**config.mk**
```make
export PLATFORM = asap7
export DESIGN_NAME = led_blink_arbiter
export DESIGN_NICKNAME = d
export VERILOG_FILES = /design/src/rtl/led_blink_arbiter.sv
export SDC_FILE = /design/constraint.sdc
export NUM_CORES = 1
export LEC_CHECK = 0
export ABC_AREA = 0
export BUFFER_PORTS_ARGS = -buffer_cell BUFx4_ASAP7_75t_R
export CAP_MARGIN = 20
export CORE_MARGIN = 2.5
export CORE_UTILIZATION = 55
export CORNER = WC
export CTS_CLUSTER_DIAMETER = 10
export DETAILED_ROUTE_END_ITERATION = 16
export PLACE_DENSITY_LB_ADDON = 0.25
export SETUP_SLACK_MARGIN = 10.0
export SLEW_MARGIN = 20
export SYNTH_ARGS = -nofsm -noshare
export SYNTH_HDL_FRONTEND = slang
export SYNTH_SLANG_ARGS = --single-unit
```
**constraint.sdc**
```tcl
# times in ps, capacitances in fF
create_clock -name clk -period 750 [get_ports clk]
set_clock_uncertainty 5 [all_clocks]
set_input_delay 37.5 -clock clk [delete_from_list [all_inputs] [get_ports clk]]
set_output_delay 37.5 -clock clk [all_outputs]
set_load 1 [all_outputs]
```
**src/rtl/led_blink_arbiter.sv**
```systemverilog
// Two-source LED blink-code player: plays N lit pulses separated by dark gaps,
// then a trailing dark gap. The high source wins ties, and a playing code is never preempted.
module led_blink_arbiter #(
   parameter int TICK_DIV  = 50_000,
   parameter int ON_TICKS  = 200,
   parameter int OFF_TICKS = 200,
   parameter int GAP_TICKS = 1000
) (
   input  logic       clk,
   input  logic       rst_n,
   input  logic       hi_valid,
   input  logic [3:0] hi_count,
   output logic       hi_ready,
   input  logic       lo_valid,
   input  logic [3:0] lo_count,
   output logic       lo_ready,
   output logic       led,
   output logic       busy,
   output logic       active_src,
   output logic       done
);

   localparam int              PW         = (TICK_DIV > 1) ? $clog2(TICK_DIV) : 1;
   localparam logic [PW-1:0]   PRESC_LAST = PW'(TICK_DIV - 1);
   localparam logic [15:0]     ON_LAST    = 16'(ON_TICKS - 1);
   localparam logic [15:0]     OFF_LAST   = 16'(OFF_TICKS - 1);
   localparam logic [15:0]     GAP_LAST   = 16'(GAP_TICKS - 1);

   typedef enum logic [1:0] {S_IDLE, S_ON, S_OFF, S_GAP} state_t;

   state_t          r_state;
   state_t          w_state_nxt;
   logic [PW-1:0]   r_presc;
   logic [15:0]     r_phase;
   logic [3:0]      r_remaining;
   logic            r_led;
   logic            r_busy;
   logic            r_done;
   logic            r_src;

   logic            w_idle;
   logic            w_hi_acc;
   logic            w_lo_acc;
   logic            w_accept;
   logic [3:0]      w_acc_count;
   logic            w_tick;
   logic [15:0]     w_phase_last;
   logic            w_phase_end;

   assign w_idle      = (r_state == S_IDLE);
   assign hi_ready    = rst_n & w_idle;
   assign lo_ready    = rst_n & w_idle & ~hi_valid;
   assign w_hi_acc    = hi_valid & hi_ready;
   assign w_lo_acc    = lo_valid & lo_ready;
   assign w_accept    = w_hi_acc | w_lo_acc;
   assign w_acc_count = w_hi_acc ? hi_count : lo_count;
   assign w_tick      = (r_presc == PRESC_LAST);
   assign w_phase_end = w_tick & (r_phase == w_phase_last);

   assign led        = r_led;
   assign busy       = r_busy;
   assign active_src = r_src;
   assign done       = r_done;

   always_comb begin
      w_phase_last = ON_LAST;
      case (r_state)
         S_OFF:   w_phase_last = OFF_LAST;
         S_GAP:   w_phase_last = GAP_LAST;
         default: w_phase_last = ON_LAST;
      endcase
   end

   always_comb begin
      w_state_nxt = r_state;
      case (r_state)
         S_IDLE: if (w_accept && (w_acc_count != 4'd0)) w_state_nxt = S_ON;
         S_ON:   if (w_phase_end) w_state_nxt = (r_remaining > 4'd1) ? S_OFF : S_GAP;
         S_OFF:  if (w_phase_end) w_state_nxt = S_ON;
         S_GAP:  if (w_phase_end) w_state_nxt = S_IDLE;
         default: w_state_nxt = S_IDLE;
      endcase
   end

   always_ff @(posedge clk) begin
      if (!rst_n) r_state <= S_IDLE;
      else        r_state <= w_state_nxt;
   end

   // Outputs are registered from the next state so led tracks the phase with no extra lag.
   always_ff @(posedge clk) begin
      if (!rst_n) begin
         r_presc     <= '0;
         r_phase     <= '0;
         r_remaining <= '0;
         r_led       <= 1'b0;
         r_busy      <= 1'b0;
         r_done      <= 1'b0;
         r_src       <= 1'b0;
      end else begin
         r_led  <= (w_state_nxt == S_ON);
         r_busy <= (w_state_nxt != S_IDLE);
         r_done <= (r_state == S_GAP) && (w_state_nxt == S_IDLE);

         if (w_accept) begin
            r_remaining <= w_acc_count;
            r_src       <= w_hi_acc;
         end else if ((r_state == S_ON) && (w_state_nxt == S_OFF)) begin
            r_remaining <= r_remaining - 4'd1;
         end

         if (w_idle || w_tick) r_presc <= '0;
         else                  r_presc <= r_presc + 1'b1;

         // Phase count restarts on every state change; a phase ends before it can pass its limit.
         if (w_idle || (w_state_nxt != r_state)) r_phase <= '0;
         else if (w_tick)                        r_phase <= r_phase + 16'd1;
      end
   end

endmodule

```
==> results of run 1 <==
how the worst min path moves through the flow:
stage | start | endpoint | slack [ps] | depth (start not counted)
after floorplan | rst_n | r_presc[11] | 67 | 2
after global placement | r_phase[10] | r_phase[10] | 84 | 1
after detailed placement | r_phase[10] | r_phase[10] | 84 | 1
after CTS | rst_n | led | 21 | 3
after global routing | rst_n | done | 19 | 3
final | rst_n | led | 23 | 3
worst max-delay path, delay by kind of cell, from the launching register on:
kind / cells / cell delay, ps
flops: 1 / 116
simple gates: 5 / 398
xor+xnor: 1 / 65
layout make-up:
cell class              instances  area (µm²)  share of cell area
flip-flops and latches         42        12.2               0.358
inverters                      17       0.744              0.0217
multi-input cells             161        16.8               0.491
repair buffers                 20        1.95              0.0571
well taps                      54        1.57              0.0461
clock buffers                   7       0.875              0.0256
where the power goes:
| group | switching (µW) | total (µW) | internal (µW) |
|---|---|---|---|
| clock network | 15.7 | 32.5 | 16.8 |
| registers | 1.15 | 54.9 | 53.7 |
| logic | 5.08 | 12.3 | 6.89 |
state kept, by name (all words and copies together), names as in the netlist:
name,cells
r_remaining,4
r_phase,16
active_src,1
done,1
led,1
busy,1
r_presc,16
r_state,2
kinds of logic (layout without fill, tap and decap cells):
kind of cell / after synthesis / in the layout
AOI/OAI and AO/OA: 39 / 39
xor gates and xnor gates: 13 / 13
buffers and inverters: 32 / 44
DFF: 42 / 42
and+or+nand+nor: 109 / 109
timing repair:
item | 4_1_cts | 5_1_grt
hold endpoints to repair | 5 | 0
setup buffers | 0 | 0
setup endpoints to repair | 0 | 0
hold buffers | 3 | 0
layer usage:
layer,GRT usage,share of wire,up-vias
M1,-,-,841
M2,0.0849,0.42,1045
M3,0.0736,0.47,65
M4,0.0117,0.049,22
M5,0.0205,0.060,0
M6,0,0,0
M7,0,0,-
synthesized netlist by cell type:
master,instances,area [µm²]
NOR3x1,2,0.321
INVx1,17,0.744
AOI21x1,3,0.350
AND3x1,26,2.27
AO33x2,1,0.146
OR4x1,15,1.53
AO21x1,6,0.525
AND2x2,17,1.49
NAND2x1,15,1.31
XOR2x2,10,1.60
AO22x1,1,0.131
BUFx2,13,0.948
BUFx3,2,0.175
OAI21x1,13,1.52
DFFHQNx1,42,12.2
OR5x1,7,0.816
AO32x1,1,0.117
AO211x2,1,0.233
OA211x2,4,0.467
OR3x1,13,1.14
NOR2x1,3,0.262
XNOR2x2,3,0.481
OA21x2,8,0.816
OR2x2,9,0.787
NAND3x1,1,0.160
OA31x2,1,0.219
AND4x1,1,0.102
metrics by stage:
stage	worst slack [ps]	instance area, µm²	util	std cells
detailed placement	152	33.1	0.609	291
finish	146	34.2	0.629	301
CTS	145	34.2	0.629	301
global placement	160	33.1	0.609	291
global route	123	34.2	0.629	301
floorplan	211	30.9	-	235
==> results.cfg, run 1 <==
[grt]
grt_max_degree = 17
grt_pass1_wl_um = 805
grt_pass1_vias = 1884
track_usage = 0.0392
grt_overflow_total = 0

[clock_network]
cts.sinks = 42
numCtsBuffers = 5
cts_root_buffer = BUFx2
ctsResizeCount = 0
clk_latency_ps = 80
htreeDepth = 2
clk_pin_slew_ps = 54
cts_buffer_depth = 2
cts_tree = done

[logic_synthesis]
yosysSeqAreaShare = 0.396
synth_area_um2 = 30.9
synth_xor_area_frac = 0.0675
synthAdderAreaFrac = 0
synth_comb_area_leader = simple AND/OR/NAND/NOR gates
synth-simple-area-share = 0.330
avgSynthCellArea_um2 = 0.132
yosys_warnings = 1
synth-compound-area-share = 0.146
synthCells = 235
synth_nets = 247
ys_types = 27
synth-seq-cells = 42

[cells_and_area]
diodes = 0
final_nets = 259
layout_commonest_cell = DFFHQNx1
n_fill_cell = 297
area_delta_synth_final_pct = 10.6
drive_above_1_share = 0.328
final_cell_mix = DFFHQNx1 (42), AND3x1 (26), INVx1 (17), AND2x2 (17), BUFx4 (17)

[routing]
drt_iter0_drc = 119
drt-m2-wl_um = 196
routed_via_density = 6.55
num_vias = 1973
post-route-drc-count = 0
wl_per_cell_um = 1.56
m3_wirelength_um = 221
dr.pass1.iters = 2
ant_nets = 0
m4_wirelength_um = 23
wirelength_um = 470

[sta]
relSlewSlack = 0.458
period_minus_slack_ps = 604
finalSetupViolations = 0
fmax_mhz = 1660
setup_tns_ps = 0
rsz0062_at_grt = no
fin_crit_sh = 0.805
timing_hold_violations_final = 0
tightest_slew_ps = 173
holdWs_ps = 23.1
drv_slew = 0

[power]
irDropWorstVdd_mv = 0.756
leakage_uw = 0.423
finalPower_uw = 99.7
cellPowerDensity_mw_per_mm2 = 2920

[die]
die_h_um = 12.5
die_width_um = 12.5
core-area_um2 = 54.3
start_util = 0.569
rows = 27
dieArea_um2 = 156
num_io_pins = 18

[critical_path]
rrSetupSlack_ps = 146
worstReg2RegEnd = r_phase[8]
cp-end-kind = register
path_cells = OR4x1 > OR4x1 > OR4x1 > OR4x1 > XOR2x2 > AND2x2
crit_start = r_presc[0]
cp_slowest_cell = OR4x1
arrival_ps = 660
cpMostUsedCell = OR4x1
required_ps = 806
slowest_delay_ps = 118
r2r_cells = 6
reg2reg_from = r_presc[0]
worstSetupEndpoint = r_phase[8]
start_kind = register
worstSetupPathType = reg2reg
worst-path-max-fanout = 14

[run]
maxCapViolCount = 0

[place]
portBuffers = 17
place_congestion = 0.560
dp_hpwl_um = 359

[min_path]
min_path_type = in2reg

[run_status]
outcome = complete, no violations
No activity file was read; power rests on OpenSTA's default activity.
==> run 2: changes to the inputs <==
- clock period: 750 -> 590 ps (I/O delays scaled with it)
==> results.cfg, run 2 (synthesized netlist as in run 1, its figures left out) <==
[run_status]
outcome = complete, no violations

[critical_path]
required_ps = 645
cp_slowest_cell = DFFHQNx1
worst-path-max-fanout = 8
slowest_delay_ps = 99
crit_family = simple AND/OR/NAND/NOR gates
path_cells = OR4x1 > OR4x1 > OR4x2 > BUFx2 > OR4x1 > XOR2x2 > AND2x2
critPathBufInv = 1
cpMostUsedCell = OR4x1
start_kind = register
arrival_ps = 613
worstSetupPathType = reg2reg
cp-end-kind = register

[power]
leakage_uw = 0.423
finalPower_uw = 114
irDropWorstVdd_mv = 0.908
cellPowerDensity_mw_per_mm2 = 3330

[clock_network]
htreeDepth = 2
cts.sinks = 42
clk_pin_slew_ps = 54
cts_buffer_depth = 2
numCtsBuffers = 5
clk_latency_ps = 79
cts_root_buffer = BUFx2
cts_tree = done

[sta]
fin_crit_sh = 0.946
relSlewSlack = 0.629
tightest_slew_ps = 119
timing_hold_violations_final = 0
finalSetupViolations = 0
fmax_mhz = 1790
setup_tns_ps = 0
final.setup.worst_slack_ps = 31.7
drv_slew = 0
period_minus_slack_ps = 558
rsz0062_at_grt = no

[routing]
drt-m2-wl_um = 211
routed_via_density = 6.61
m3_wirelength_um = 215
m4_wirelength_um = 29
post-route-drc-count = 0
ant_nets = 0
dr.pass1.iters = 2
wirelength_um = 488
num_vias = 2022
wl_per_cell_um = 1.59
drt_iter0_drc = 92

[die]
die_width_um = 12.5
rows = 27
num_io_pins = 18
dieArea_um2 = 156
start_util = 0.569
core-area_um2 = 54.3
die_h_um = 12.5

[place]
place_congestion = 0.566
dp_hpwl_um = 369
dp_slack_ps = 33.1
portBuffers = 17

[cells_and_area]
reg_top3 = r_phase (16), r_presc (16), r_remaining (4)
layout_commonest_cell = DFFHQNx1
drive_above_1_share = 0.345
final_nets = 265
diodes = 0
final_cell_mix = DFFHQNx1 (42), AND3x1 (26), INVx1 (17), AND2x2 (17), BUFx4 (17)
area_delta_synth_final_pct = 10.8

[grt]
grt_pass1_wl_um = 802
grt_pass1_vias = 1889
track_usage = 0.0389
grt_overflow_total = 0
grt_max_degree = 17

[run]
maxCapViolCount = 0

[min_path]
min_path_type = in2reg
run 2: metrics by stage:
stage | hold slack [ps] | cells | instance area (µm²) | utilization
floorplan | 58.8 | 235 | 30.9 | -
detailed placement | 82.3 | 297 | 33.5 | 0.617
global route | 9.68 | 306 | 34.2 | 0.630
global placement | 81.3 | 297 | 33.5 | 0.617
CTS | 11.9 | 306 | 34.2 | 0.630
finish | 14.6 | 306 | 34.2 | 0.630
run 2: layout make-up:
cell class              count  area [µm²]
fillers                   308        20.1
multi-input cells         161        16.8
flip-flops and latches     42        12.2
repair buffers             26        2.39
well taps                  54        1.57
inverters                  17       0.744
clock buffers               6       0.481
run 2: worst paths after layout:
check | from | to | slack, ps | cells past startpoint
min | rst_n | led | 15 | 3
min reg2reg | r_phase[10] | r_phase[10] | 84 | 1
max | r_presc[3] | r_phase[15] | 32 | 7
max reg2reg | r_presc[3] | r_phase[15] | 32 | 7
run 2: per-layer routing:
layer	GRT usage	share of wire	vias to the layer above
M2	0.0888	0.43	1062
M6	0	0	0
M5	0.0205	0.064	0
M4	0.0128	0.059	23
M7	0	0	-
M1	-	-	852
M3	0.0684	0.44	85
run 2: repair_timing:
item,4_1_cts,5_1_grt
endpoints found under the hold margin,7,0
hold buffers,3,0
setup buffers,0,0
resized for setup,0,1
endpoints found under the setup margin,0,1
run 2: worst reg2reg max path: stages (launching register included):
cell and delay [ps]:
DFFHQNx1 99, OR4x1 77, OR4x1 68, OR4x2 92, BUFx2 51, OR4x1 68
XOR2x2 54, AND2x2 27
run 2: power by group:
group	leakage [µW]	switching [µW]	internal (µW)
clock	0.00660	19.4	9.22
combinational	0.309	6.79	8.90
sequential	0.108	1.18	68.2
